### config.mk
export PLATFORM = asap7
export DESIGN_NAME = aes_spi_host
export DESIGN_NICKNAME = d
export VERILOG_FILES = /design/src/rtl/aes_spi_host.sv
export SDC_FILE = /design/constraint.sdc
export NUM_CORES = 1
export LEC_CHECK = 0
export ABC_AREA = 1
export BUFFER_PORTS_ARGS = -buffer_cell BUFx4_ASAP7_75t_R
export CORE_MARGIN = 1
export CORE_UTILIZATION = 59
export CORNER = BC
export DETAILED_ROUTE_END_ITERATION = 8
export GPL_ROUTABILITY_DRIVEN = 1
export MAX_ROUTING_LAYER = M5
export PLACE_DENSITY = 0.83
export SETUP_SLACK_MARGIN = 40.0
export SLEW_MARGIN = 25
export SYNTH_ARGS = -nofsm -noshare
export SYNTH_HDL_FRONTEND = slang
export SYNTH_SLANG_ARGS = --single-unit
### constraint.sdc
# times in ps, capacitances in fF
create_clock -name clk -period 1065 [get_ports clk]
set_input_delay 106.5 -clock clk [delete_from_list [all_inputs] [get_ports clk]]
set_output_delay 106.5 -clock clk [all_outputs]
set_load 2 [all_outputs]
### src/rtl/aes_spi_host.sv
`timescale 1ns/1ps
`default_nettype none
// ============================================================================
// Module   : aes_spi_host
// Purpose  : SPI mode-0 master that loads key, message and direction into the
//            AES accelerator, waits for done and reads back the 128-bit result.
// Revision : 1.0
// ============================================================================
module aes_spi_host #(
  parameter int K       = 128,
  parameter int DIV     = 4,
  parameter int TIMEOUT = 4096
) (
  input  logic         clk,
  input  logic         reset,
  input  logic         start,
  input  logic [K-1:0] key_in,
  input  logic [127:0] msg_in,
  input  logic         decrypt,
  input  logic         done_in,
  input  logic         miso,
  output logic         sclk,
  output logic         mosi,
  output logic         ce,
  output logic [127:0] result,
  output logic         valid,
  output logic         busy,
  output logic         error
);

  localparam int N  = K + 136;
  localparam int BW = $clog2(N + 1);
  localparam int CW = $clog2(DIV + 1);
  localparam int TW = $clog2(TIMEOUT + 1);

  generate
    if (!(K == 128 || K == 192 || K == 256)) begin : g_bad_key_len
      $error("aes_spi_host: K must be 128, 192 or 256");
    end
    if (DIV < 2) begin : g_bad_div
      $error("aes_spi_host: DIV must be at least 2");
    end
  endgenerate

  typedef enum logic [2:0] {
    S_IDLE = 3'd0,
    S_LOAD = 3'd1,
    S_ARM  = 3'd2,
    S_WAIT = 3'd3,
    S_READ = 3'd4
  } state_e;

  state_e         state_q, state_d;
  logic [N-1:0]   sh_q, sh_d;
  logic [CW-1:0]  cnt_q, cnt_d;
  logic [BW-1:0]  bit_q, bit_d;
  logic [TW-1:0]  tmo_q, tmo_d;
  logic           sclk_q, sclk_d;
  logic           ce_q, ce_d;
  logic [127:0]   result_q, result_d;
  logic           valid_q, valid_d;
  logic           error_q, error_d;
  logic [1:0]     done_sync_q;
  logic           done_s;
  logic           cnt_last;

  // done_in comes from the accelerator's clock domain
  always_ff @(posedge clk or posedge reset) begin
    if (reset) done_sync_q <= 2'b00;
    else       done_sync_q <= {done_sync_q[0], done_in};
  end

  assign done_s   = done_sync_q[1];
  assign cnt_last = (cnt_q == CW'(DIV - 1));

  always_ff @(posedge clk or posedge reset) begin
    if (reset) begin
      state_q  <= S_IDLE;
      sh_q     <= '0;
      cnt_q    <= '0;
      bit_q    <= '0;
      tmo_q    <= '0;
      sclk_q   <= 1'b0;
      ce_q     <= 1'b0;
      result_q <= '0;
      valid_q  <= 1'b0;
      error_q  <= 1'b0;
    end else begin
      state_q  <= state_d;
      sh_q     <= sh_d;
      cnt_q    <= cnt_d;
      bit_q    <= bit_d;
      tmo_q    <= tmo_d;
      sclk_q   <= sclk_d;
      ce_q     <= ce_d;
      result_q <= result_d;
      valid_q  <= valid_d;
      error_q  <= error_d;
    end
  end

  always_comb begin
    state_d  = state_q;
    sh_d     = sh_q;
    cnt_d    = cnt_q;
    bit_d    = bit_q;
    tmo_d    = tmo_q;
    sclk_d   = sclk_q;
    ce_d     = ce_q;
    result_d = result_q;
    valid_d  = 1'b0;
    error_d  = 1'b0;

    case (state_q)
      S_IDLE: begin
        // a start coinciding with a completion pulse is dropped
        if (start && !valid_q && !error_q) begin
          sh_d    = {key_in, msg_in, 7'b0, decrypt};
          ce_d    = 1'b1;
          sclk_d  = 1'b0;
          cnt_d   = '0;
          bit_d   = '0;
          state_d = S_LOAD;
        end
      end

      S_LOAD: begin
        cnt_d = cnt_q + CW'(1);
        if (cnt_last) begin
          cnt_d = '0;
          if (sclk_q) begin
            sclk_d = 1'b0;
            sh_d   = {sh_q[N-2:0], 1'b0};
            bit_d  = bit_q + BW'(1);
          end else if (bit_q == BW'(N)) begin
            ce_d    = 1'b0;
            tmo_d   = '0;
            state_d = S_ARM;
          end else begin
            sclk_d = 1'b1;
          end
        end
      end

      S_ARM: begin
        tmo_d = tmo_q + TW'(1);
        if (tmo_q == TW'(TIMEOUT - 1)) begin
          error_d = 1'b1;
          state_d = S_IDLE;
        end else if (!done_s) begin
          state_d = S_WAIT;
        end
      end

      S_WAIT: begin
        tmo_d = tmo_q + TW'(1);
        if (done_s) begin
          cnt_d   = '0;
          bit_d   = '0;
          sclk_d  = 1'b0;
          state_d = S_READ;
        end else if (tmo_q == TW'(TIMEOUT - 1)) begin
          error_d = 1'b1;
          state_d = S_IDLE;
        end
      end

      S_READ: begin
        cnt_d = cnt_q + CW'(1);
        if (cnt_last) begin
          cnt_d = '0;
          if (sclk_q) begin
            // miso is taken on the last high cycle, just before sclk falls
            sclk_d = 1'b0;
            if (bit_q == BW'(127)) begin
              result_d = {sh_q[126:0], miso};
              valid_d  = 1'b1;
              state_d  = S_IDLE;
            end else begin
              sh_d  = {sh_q[N-2:0], miso};
              bit_d = bit_q + BW'(1);
            end
          end else begin
            sclk_d = 1'b1;
          end
        end
      end

      default: state_d = S_IDLE;
    endcase
  end

  assign sclk   = sclk_q;
  assign ce     = ce_q;
  assign mosi   = ce_q & sh_q[N-1];
  assign result = result_q;
  assign valid  = valid_q;
  assign error  = error_q;
  assign busy   = (state_q != S_IDLE);

endmodule
`default_nettype wire

# ---- Word level (Yosys, flattened, before mapping)
# Index checks and enable logic that the tools add are counted.
dict set report word_totals {
  regBits 426
  input_bits 262
  output_inout_bits 134
  wordCells 111
}
dict set report classes {
  addsub 3
  n_eq_ne 20
  n_mux 55
  n_bitwise 1
  reduce_logical 21
}
# op count
set op_table {}
lappend op_table {{2-to-1 mux 264 bit} 6}
lappend op_table {{one-hot mux 264 bit (3 select lines)} 1}
lappend op_table {{2-to-1 mux 9 bit} 7}
lappend op_table {{2-to-1 mux 3 bit} 14}
lappend op_table {{2-to-1 mux 13 bit} 3}
lappend op_table {{one-hot mux 9 bit (4 select lines)} 1}
lappend op_table {{one-hot mux 13 bit (2 select lines)} 1}
lappend op_table {{inequality test 2 bit, second input constant} 10}
lappend op_table {{2-to-1 mux 1 bit} 17}
lappend op_table {{one-hot mux 3 bit (5 select lines)} 1}
lappend op_table {{adder 13 x 1 -> 13 bit, second input constant} 1}
lappend op_table {{== test 13 x 12 -> 1 bit, second input constant} 1}
lappend op_table {{AND reduction 5 bit} 2}
lappend op_table {{adder 9 x 1 -> 9 bit, second input constant} 1}
lappend op_table {{== test 3 x 2 -> 1 bit, second input constant} 3}
lappend op_table {{== test 9 x 7 -> 1 bit, second input constant} 1}
lappend op_table {{== test 9 bit, second input constant} 1}
lappend op_table {{one-hot mux 3 bit (3 select lines)} 1}
lappend op_table {{AND reduction 9 bit} 1}
lappend op_table {{nonzero test 3 bit} 3}
lappend op_table {{AND reduction 4 bit} 2}
lappend op_table {{AND reduction 8 bit} 1}
lappend op_table {{AND reduction 7 bit} 1}
lappend op_table {{inequality test 3 bit, second input constant} 2}
lappend op_table {{other kinds (13)} 18}

# ---- Longest topological paths before layout
# Gate-level depths: netlist of the first run.
dict set report depth {
  ltp_word 5
  mapped_depth 12
  ltp_nobuf 9
}

# ---- Worst setup path before layout of the first run
# Ideal clock, no wire load.
dict set report synth_timing {
  kind {input to register}
  startpoint {input port start}
  endpoint {register sh_q[151]}
  setup_time_ps 15.0
  t_arrival_ps 238.2
  required_ps 1050.0
  path_slack_ps 811.9
  path_stages 9
  n_path_buf 3
  cell_sequence {NAND3x1 > NAND2x1 > NAND2x2 > NOR3x1 > BUFx6f > BUFx6f > BUFx3 > AO21x1 > NAND2x1}
}
dict set report synth_between {
  elab_chain_cells 4
}
# item line
set synth_rtl {}
lappend synth_rtl {{from (decl)} 16} ;# input logic start,
lappend synth_rtl {{logical AND 1 bit (2 in a row)} 117} ;# if (start && !valid_q && !error_q) begin
lappend synth_rtl {{inequality test 2 bit (no line)} --}
lappend synth_rtl {{AND reduction 7 bit (no line)} --}
lappend synth_rtl {{to (signal assigned)} 79} ;# sh_q <= '0;
lappend synth_rtl {{to (signal assigned)} 90} ;# sh_q <= sh_d;
lappend synth_rtl {{to (decl)} 54} ;# logic [N-1:0] sh_q, sh_d;
# No other way between the ends.
# A chain may end at the register's enable or synchronous reset.

# ---- Worst setup path after layout of the first run
dict set report layout_timing {
  startpoint {register state_q[1]}
  endpoint {register sh_q[71]}
}
dict set report layout_between {
  elab_chain_cells 3
  elab_cells_between_ends 12
  cone_classes {eq/ne (8); mux (1); reduce/logical (3)}
}
# item line
set layout_rtl {}
lappend layout_rtl {{from (decl)} 53} ;# state_e state_q, state_d;
lappend layout_rtl {{from (signal assigned)} 89} ;# state_q <= state_d;
lappend layout_rtl {{== test 3 bit, or another cell as far along} 114} ;# case (state_q)
lappend layout_rtl {{inequality test 2 bit (no line) / nonzero test 3 bit (equally long branches)} --}
lappend layout_rtl {{AND reduction 7 bit (no line)} --}
# Several ways; a longest one is shown, not always the timed one.

==> metrics.md, run 1 <==
| Metric | Value |
|---|---|
| Die X | 27.0 µm |
| Reg2reg path depth | 10 |
| Worst-path clk slew | 15 ps |
| Hold path startpoint | done_sync_q[0] |
| DR vias | 25.2k |
| Post-Route WL | 7.58 mm |
| R2R Setup Slk | 492 ps |
| Max IR drop VDD | 1.36 mV |
| Slew HR | 11.5% |
| Fin Clk Skew | 8.32 ps |
| Final setup margin | 492 ps |
| Max cap viols | 0 |
| DRT Pass-1 Iters | 6 |
| Vias in the first global route | 23.1k |
| Syn Area/Cell | 0.144 µm² |
| CTS Buf Count | 23 |
| Async set-reset flop share out of synthesis | 100% |
| Arr. time, crit path | 624 ps |
| Clock Latency Late Sink | 73 ps |
| Fin crit period | 573 ps |
| Placed instance area | 416 µm² |
| H-tree depth | 1 |
| CTS root buf | BUFx8 |
| Nets | 3498 |
| Worst Path Max Fanout | 94 |
| Sw frac | 26.1% |
| Share of cells above drive strength 1 | 15.8% |
| Fillers | 2979 |
| Total GRT Usage | 16.1% |
| Sequential power share | 47.2% |
| RSZ-0062 raised after global routing | no |
| Vias per cell | 7.33 |
| Crit path kind | reg -> reg |
| Cell depth of the worst hold path | 1 |
| Port Buffer Count | 395 |
| Placed insts | 3385 |
| Area added between synthesis and finish | 16.3% |
| Final hold vios | 0 |
| Cell count after synthesis | 2563 |
| Hold slack | 32.0 ps |
| Hold_buf cts | 0 |
| Startpoint type of the worst setup path | flip-flop |
| Yosys reg bits | 426 |
| CTS tree | built |
| Pwr/cell area | 2210 nW/µm² |
| Most frequent cells in the layout | DFFASRHQNx1, TIEHIx1, BUFx4, AO21x1, OAI21x1 |
| Placement Setup Slack | 544 ps |
| Outcome | complete, no violations |
| Area fraction of the dominant cell type after synthesis | 43.9% |
| P_sw | 0.247 mW |
| Core Area | 618 µm² |
| Post-layout util | 69.2% |
| Terminus of the critical flop-to-flop path | sh_q[71] |
| Slew @ Worst Pin | 283 ps |
| Clk pwr share | 45.7% |
| Die Area | 727 µm² |
| Internal power | 0.699 mW |
| Fmax | 1750 MHz |
| Gr ovfl total | 0 |
| Rows | 92 |
| Cell taking the most area after synthesis | DFFASRHQNx1 |
| Critical Path End Type | flip-flop |
| Detail Route Antenna Nets | 0 |
| Post-CTS Setup Bufs | 0 |
| Mapped cell area | 368 µm² |
| Largest net degree at the start of global routing | 132 |
| Worst hold path class | reg -> reg |
| CTS Buffer Depth | 3 |
| Hold endpoint | done_sync_q[1] |
| Initial Util | 59.5% |
| Clock sink total | 426 |
| Main synth FF type | DFFASRHQNx1 |
| I/O pins | 396 |
| Layout Cells excl Fill | 3435 |
| Final instance area | 428 µm² |
| Post-cts sizing count | 0 |
| Final period utilization | 53.8% |
| Comb power frac | 7.1% |
| Synth warn | 1 |
| Remaining DRCs | 0 |
| N_diodes | 0 |
| Final setup vio count | 0 |
| HPWL Detailed | 5.32 mm |
| Total power | 0.946 mW |
| Yosys cell types | 35 |
| DR iter-0 viols | 930 |
| Sequential-to-total area share from yosys stat | 43.9% |
| Drt wl/cell | 2.21 µm |
| LEAKAGE | 275 nW |
| Die Y-Extent | 27.0 µm |
| Critical Path RT | 1116 ps |
| Routability Congestion | 0.653 |
| Fin Setup TNS | 0 ps |
| Worst R2R Start | state_q[1] |
| First-pass GRT wire length | 12.1 mm |
| Max Slew Vio Count | 0 |
| Synth top area cells | DFFASRHQNx1, NAND3x1, OAI21x1 |
state kept, by name, indices dropped and copies added, names as in the netlist:
name and cells:
sh_q 264, result 128, tmo_q 13, bit_q 9, cnt_q 3, state_q 3
done_sync_q 2, ce 1, error 1, sclk 1, valid 1
Yosys cell counts (5+ instances only):
cell type and count:
OAI21x1 298, AND2x2 11, NOR2x1 185, BUFx2 121
NAND2x2 5, BUFx12f 12, AOI21x1 17, AO21x1 394
DFFASRHQNx1 426, INVx1 297, BUFx6f 18, OA21x2 13
NAND2x1 290, AND3x1 126, NAND3x1 271, BUFx3 43
NOR3x1 6, BUFx4f 8
critical path, cell delays in order (launching register included):
cell         delay (ps)
DFFASRHQNx1          71
NAND3x2              67
NOR2x1               34
INVx2                18
NAND2x2              12
NOR3x2               78
BUFx6f               51
BUFx6f               53
BUFx16f              36
NAND3x1              16
OAI21x1               9
power groups by stage:
| stage | logic (mW) | registers [mW] | clock network (mW) |
|---|---|---|---|
| after floorplan | 0.0251 | 0.479 | 0 |
| after global placement | 0.0654 | 0.458 | 0 |
| after detailed placement | 0.0654 | 0.458 | 0 |
| after CTS | 0.0655 | 0.447 | 0.436 |
| after global routing | 0.0706 | 0.446 | 0.452 |
| final | 0.0671 | 0.446 | 0.433 |
kinds of logic (layout without fill, tap and decap cells):
kind of cell	Yosys count	after routing	synth area share [%]
and+or+nand+nor	902	902	27.2
AOI/OAI and AO/OA	726	726	19.9
buffers and inverters	506	769	8.94
DFF	426	426	43.9
xor gates and xnor gates	2	2	0.0872
other	1	426	0.0119
per-layer routing:
layer	up-vias	global-route usage [%]	wire length, µm	part of all wire [%]
M2	13900	31.1	2700	36
M7	-	-	0	0
M6	0	-	0	0
M1	9253	-	-	-
M5	0	2.24	222	2.9
M4	244	2.83	933	12
M3	1753	24.6	3730	49
worst max-delay path by stage:
stage,cells after the start,slack (ps),from,to
final,10,492,state_q[1],sh_q[71]
after global routing,10,486,state_q[1],sh_q[71]
after CTS,8,537,state_q[1],sh_q[93]
after detailed placement,9,544,state_q[2],sh_q[88]
after global placement,9,536,state_q[0],sh_q[83]
after floorplan,1,140,reset,bit_q[0]
area by class of cell:
cell class                      instances  area [µm²]  area share (%)
Multi-Input combinational cell       1630         174            40.6
Tap cell                              184        5.37            1.25
Sequential cell                       426         161            37.8
Clock inverter                          5       0.423          0.0989
Tie cell                              426        18.6            4.36
Inverter                              302        13.4            3.14
Timing Repair Buffer                  427        46.1            10.8
Clock buffer                           35        8.49            1.98
No activity file was read; power rests on OpenSTA's default activity.
==> run 2: changes to the inputs <==
==> constraint.sdc (replaced) <==
# times in ps, capacitances in fF
create_clock -name clk -period 529 [get_ports clk]
set_input_delay 52.9 -clock clk [delete_from_list [all_inputs] [get_ports clk]]
set_output_delay 52.9 -clock clk [all_outputs]
set_load 2 [all_outputs]
==> metrics.md, run 2 (synthesized netlist as in run 1, its figures left out) <==
| Metric | Value |
|---|---|
| Outcome | complete, but fails checks (was complete, no violations) |
| Violated checks | max-slew violations |
| Post-Route WL | 7.63 mm (was 7.58 mm) |
| Fin Setup TNS | 0 ps (unchanged) |
| N_diodes | 0 (unchanged) |
| CTS root buf | BUFx8 (unchanged) |
| Post-CTS Setup Bufs | 0 (unchanged) |
| Detail Route Antenna Nets | 0 (unchanged) |
| Hold path startpoint | done_in (was done_sync_q[0]) |
| Die Area | 727 µm² (unchanged) |
| CP peak stage delay | 70 ps (was 78 ps) |
| Max Slew Vio Count | 19 (was 0) |
| Initial Util | 59.5% (unchanged) |
| Fmax | 2070 MHz (was 1750 MHz) |
| Worst R2R Start | state_q[0] (was state_q[1]) |
| Share of cells above drive strength 1 | 16.2% (was 15.8%) |
| CTS tree | built (unchanged) |
| I/O pins | 396 (unchanged) |
| CP Cell Sequence | INVx4 > NAND3x2 > INVx4 > NAND2x2 > NAND2x2 > NOR3x2 > BUFx24 > BUFx24 > BUFx24 > AO21x1 > NAND2x1 (was NAND3x2 > NOR2x1 > INVx2 > NAND2x2 > NOR3x2 > BUFx6f > BUFx6f > BUFx16f > NAND3x1 > OAI21x1) |
| Crit path kind | reg -> reg (unchanged) |
| CTS Buffer Depth | 3 (unchanged) |
| Worst hold path class | in -> reg (was reg -> reg) |
| Top reg by flops | sh_q (unchanged) |
| Die X | 27.0 µm (unchanged) |
| Final setup vio count | 0 (unchanged) |
| Pwr/cell area | 4500 nW/µm² (was 2210 nW/µm²) |
| M4 Routed Length | 984 µm (was 933 µm) |
| H-tree depth | 1 (unchanged) |
| First-pass GRT wire length | 12.1 mm (about the same) |
| Critical Path End Type | flip-flop (unchanged) |
| Rows | 92 (unchanged) |
| LEAKAGE | 281 nW (was 275 nW) |
| DR iter-0 viols | 944 (was 930) |
| Final instance area | 431 µm² (was 428 µm²) |
| Area added between synthesis and finish | 17.3% (was 16.3%) |
| Startpoint type of the worst setup path | flip-flop (unchanged) |
| Max IR drop VDD | 3.04 mV (was 1.36 mV) |
| Worst-path clk slew | 14 ps (was 15 ps) |
| DR vias | 25.0k (was 25.2k) |
| DRT Pass-1 Iters | 6 (unchanged) |
| Remaining DRCs | 0 (unchanged) |
| Die Y-Extent | 27.0 µm (unchanged) |
| Clock sink total | 426 (unchanged) |
| Cell seen most often among critical-path stages | BUFx24 (was BUFx6f) |
| Port Buffer Count | 395 (unchanged) |
| Critical path buffers and inverters | 5 (was 4) |
| Slew HR | -1.69% (was 11.5%) |
| M3 routed WL | 3.79 mm (was 3.73 mm) |
| M2 Routed Length | 2.61 mm (was 2.70 mm) |
| Total GRT Usage | 16.2% (was 16.1%) |
| Vias per cell | 7.26 (was 7.33) |
| Largest net degree at the start of global routing | 146 (was 132) |
| Fin Clk Skew | 8.83 ps (was 8.32 ps) |
| Max cap viols | 0 (unchanged) |
| HPWL Detailed | 5.45 mm (was 5.32 mm) |
| R2R Setup Slk | 46 ps (was 492 ps) |
| Vias in the first global route | 23.2k (was 23.1k) |
| Worst Path Max Fanout | 125 (was 94) |
| Clock Latency Late Sink | 74 ps (was 73 ps) |
| Placed instance area | 419 µm² (was 416 µm²) |
| RSZ-0062 raised after global routing | no (unchanged) |
| Most frequent cells in the layout | DFFASRHQNx1, TIEHIx1, BUFx4, AO21x1, OAI21x1 (unchanged) |
| Critical Path RT | 586 ps (was 1116 ps) |
| Placement Setup Slack | 107 ps (was 544 ps) |
| CTS Buf Count | 23 (unchanged) |
| Core Area | 618 µm² (unchanged) |
| Final period utilization | 91.3% (was 53.8%) |
| Routability Congestion | 0.683 (was 0.653) |
| Drt wl/cell | 2.21 µm (about the same) |
| Nets | 3511 (was 3498) |
| Slew @ Worst Pin | 325 ps (was 283 ps) |
| Slowest-stage cell, CP | DFFASRHQNx1 (was NOR3x2) |
| Gr ovfl total | 0 (unchanged) |
| Top cell family by delay on the critical path | buffers and inverters (was simple AND/OR/NAND/NOR gates) |
| Final hold vios | 0 (unchanged) |
| Final setup margin | 46.0 ps (was 492 ps) |
| Arr. time, crit path | 540 ps (was 624 ps) |
| Crit. Startpoint | state_q[0] (was state_q[1]) |
| Fin crit period | 483 ps (was 573 ps) |
| Max reg flops | 264 (unchanged) |
-- run 2: cell type report --
cell class                 instances  area [µm²]
fill                            2991         187
tap                              184        5.37
multi-input combinational       1630         174
clock buffer                      33        8.72
sequential                       426         161
clock inverter                     9        1.06
tie                              426        18.6
timing repair buffer             440        49.0
inverter                         302        13.5
-- run 2: path summary, 6_finish.rpt --
kind,endpoint,cells past startpoint
worst min register to register,done_sync_q[1],1
min in group asynchronous,result[99],4
worst max-delay path,sh_q[191],11
max in group asynchronous,result[9],7
worst min-delay path,done_sync_q[0],3
worst max register to register,sh_q[191],11
-- run 2: worst register-to-register path, stage delays in order, from the launching register on --
cell and delay, ps:
DFFASRHQNx1 70, INVx4 20, NAND3x2 21, INVx4 23
NAND2x2 13, NAND2x2 15, NOR3x2 39, BUFx24 47
BUFx24 28, BUFx24 31, AO21x1 153, NAND2x1 9
-- run 2: per-layer routing --
metal / track usage (%) / part of all wire, %
M7: - / 0
M6: - / 0
M5: 2.54 / 3.3
M2: 30.4 / 34
M3: 24.8 / 50
M4: 3.41 / 13
-- run 2: timing repair --
action / in CTS / in global routing
endpoints found under the hold margin: 2 / 34
gates resized for setup: 0 / 0
hold buffers: 3 / 2
-- run 2: stage by stage --
step | hold WS [ps] | util, % | std cells | power, mW
2_1_floorplan | 30.8 | - | 2988 | 0.992
3_3_place_gp | 37.1 | 67.4 | 3392 | 1.05
3_5_place_dp | 37.7 | 67.7 | 3396 | 1.05
4_1_cts | 1.98 | 69.3 | 3441 | 1.95
5_1_grt | 3.17 | 69.8 | 3450 | 1.99
6_report | 7.03 | 69.8 | 3450 | 1.94
-- run 2: power by group --
part	internal (mW)	total [mW]	switching [mW]
logic	0.0646	0.136	0.0709
registers	0.895	0.897	0.00141
clock network	0.474	0.911	0.436
==> run 3: changes to the inputs <==
--- a/config.mk
+++ b/config.mk
@@ -14,6 +14,7 @@
 export GPL_ROUTABILITY_DRIVEN = 1
 export MAX_ROUTING_LAYER = M5
 export PLACE_DENSITY = 0.83
+export RECOVER_POWER = 50
 export SETUP_SLACK_MARGIN = 40.0
 export SLEW_MARGIN = 25
 export SYNTH_ARGS = -nofsm -noshare
==> metrics.md, run 3 (synthesized netlist as in run 1, its figures left out) <==
| Metric | Value |
|---|---|
| Outcome | complete, but fails checks (unchanged) |
| Violated checks | max-slew violations (unchanged) |
| DR iter-0 viols | 936 (was 944) |
| Share of cells above drive strength 1 | 16.1% (was 16.2%) |
| Worst Path Max Fanout | 125 (unchanged) |
| Largest net degree at the start of global routing | 146 (unchanged) |
| Fmax | 2000 MHz (was 2070 MHz) |
| Worst-path clk slew | 14 ps (about the same) |
| Arr. time, crit path | 558 ps (was 540 ps) |
| Hold path startpoint | done_in (unchanged) |
| Max IR drop VDD | 3.05 mV (was 3.04 mV) |
| Detail Route Antenna Nets | 0 (unchanged) |
| Die X | 27.0 µm (unchanged) |
| Fin Clk Skew | 8.21 ps (was 8.83 ps) |
| Top reg by flops | sh_q (unchanged) |
| Fin Setup TNS | 0 ps (unchanged) |
| Worst hold path class | in -> reg (unchanged) |
| Max cap viols | 0 (unchanged) |
| Post-Route WL | 7.64 mm (was 7.63 mm) |
| Vias per cell | 7.28 (was 7.26) |
| Port Buffer Count | 395 (unchanged) |
| Cell seen most often among critical-path stages | BUFx24 (unchanged) |
| N_diodes | 0 (unchanged) |
| Post-layout util | 69.6% (was 69.8%) |
| Slew @ Worst Pin | 374 ps (was 325 ps) |
| Hold slack | 6.83 ps (was 7.03 ps) |
| CTS Buffer Depth | 3 (unchanged) |
| Max Slew Vio Count | 81 (was 19) |
| Critical Path RT | 586 ps (about the same) |
| HPWL Detailed | 5.45 mm (unchanged) |
| Drt wl/cell | 2.21 µm (about the same) |
| Worst R2R Start | state_q[0] (unchanged) |
| CTS root buf | BUFx8 (unchanged) |
| Area added between synthesis and finish | 17.1% (was 17.3%) |
| DR vias | 25.1k (was 25.0k) |
| Routability Congestion | 0.683 (unchanged) |
| Crit path kind | reg -> reg (unchanged) |
| Clock sink total | 426 (unchanged) |
| CTS Buf Count | 23 (unchanged) |
| Fillers | 3002 (was 2991) |
| Slew HR | -16.8% (was -1.69%) |
| Die Area | 727 µm² (unchanged) |
| Post-CTS Setup Bufs | 0 (unchanged) |
| Vias in the first global route | 23.2k (unchanged) |
| H-tree depth | 1 (unchanged) |
| Pwr/cell area | 4510 nW/µm² (was 4500 nW/µm²) |
| Rows | 92 (unchanged) |
| Max reg flops | 264 (unchanged) |
| Reg2reg path depth | 11 (unchanged) |
| Final period utilization | 94.6% (was 91.3%) |
| Most frequent cells in the layout | DFFASRHQNx1, TIEHIx1, BUFx4, AO21x1, OAI21x1 (unchanged) |
| CP peak stage delay | 70 ps (about the same) |
| Crit. Startpoint | state_q[0] (unchanged) |
| Die Y-Extent | 27.0 µm (unchanged) |
| Nets | 3511 (unchanged) |
| CP Cell Sequence | INVx4 > NAND3x2 > INVx4 > NAND2x2 > NAND2x2 > NOR3x2 > BUFx24 > BUFx24 > BUFx24 > AO21x1 > NAND2x1 (unchanged) |
| Slowest-stage cell, CP | DFFASRHQNx1 (unchanged) |
| Placed insts | 3396 (unchanged) |
| Post-cts sizing count | 0 (unchanged) |
| DRT Pass-1 Iters | 6 (unchanged) |
| Critical Path End Type | flip-flop (unchanged) |
| Gr ovfl total | 0 (unchanged) |
| Layout Cells excl Fill | 3450 (unchanged) |
| Final hold vios | 0 (unchanged) |
| Remaining DRCs | 0 (unchanged) |
| RSZ-0062 raised after global routing | no (unchanged) |
| First-pass GRT wire length | 12.1 mm (unchanged) |
| Startpoint type of the worst setup path | flip-flop (unchanged) |
| Clock Latency Late Sink | 73 ps (was 74 ps) |
| Initial Util | 59.5% (unchanged) |
| Fin crit period | 501 ps (was 483 ps) |
| LEAKAGE | 280 nW (was 281 nW) |
| Core Area | 618 µm² (unchanged) |
| Cell depth of the worst hold path | 3 (unchanged) |
| Total GRT Usage | 16.2% (unchanged) |
| CTS tree | built (unchanged) |
| Hold_buf cts | 3 (unchanged) |
| Final setup vio count | 0 (unchanged) |
| Total power | 1.94 mW (about the same) |
| I/O pins | 396 (unchanged) |
[run 3: changes by cell type in the layout (fill, tap and decap cells not counted)]
| cell | previous run | this run |
|---|---|---|
| BUFx16f | 24 | 22 |
| BUFx2 | 7 | 15 |
| BUFx3 | 15 | 12 |
| BUFx6f | 12 | 9 |
| INVx1 | 295 | 296 |
| INVx6 | 1 | 0 |
[run 3: power by group]
part / internal [mW] / total [mW] / switching (mW)
combinational: 0.0622 / 0.133 / 0.0704
clock: 0.474 / 0.911 / 0.437
sequential: 0.897 / 0.899 / 0.00141
total: 1.43 / 1.94 / 0.509
[run 3: worst paths after layout]
| check | to | slack (ps) |
|---|---|---|
| worst max register to register | sh_q[191] | 28 |
| worst min-delay path | done_sync_q[0] | 7 |
| worst min register to register | done_sync_q[1] | 33 |
| worst max-delay path | sh_q[191] | 28 |
| max in group asynchronous | sh_q[17] | 60 |
| min in group asynchronous | sh_q[222] | 60 |
[run 3: metal layers]
layer / global-route usage, % / wire, µm / vias up
M6: - / 0 / 0
M1: - / - / 9281
M4: 3.41 / 995 / 260
M7: - / 0 / -
M3: 24.8 / 3790 / 1822
M2: 30.4 / 2610 / 13800
M5: 2.54 / 249 / 0
[run 3: layout make-up]
class,instances,area (µm²),area share [%]
Multi-Input combinational cell,1630,174,40.4
Clock inverter,9,1.06,0.247
Timing Repair Buffer,440,48.2,11.2
Tap cell,184,5.37,1.25
Tie cell,426,18.6,4.33
Clock buffer,33,8.72,2.02
Sequential cell,426,161,37.5
Inverter,302,13.4,3.11
[run 3: metrics by stage]
step / setup slack [ps] / cell area [µm²]
global route: 43.1 / 431
CTS: 93.2 / 429
global placement: 124 / 417
finish: 28.5 / 431
detailed placement: 107 / 419
floorplan: 69.8 / 386
[run 3: critical path: cells and delay by family, from the launching register on]
family	cells	cell delay [ps]
buffers and inverters	5	134
DFF	1	70
AOI/OAI and AO/OA	1	57
and+or+nand+nor	5	91
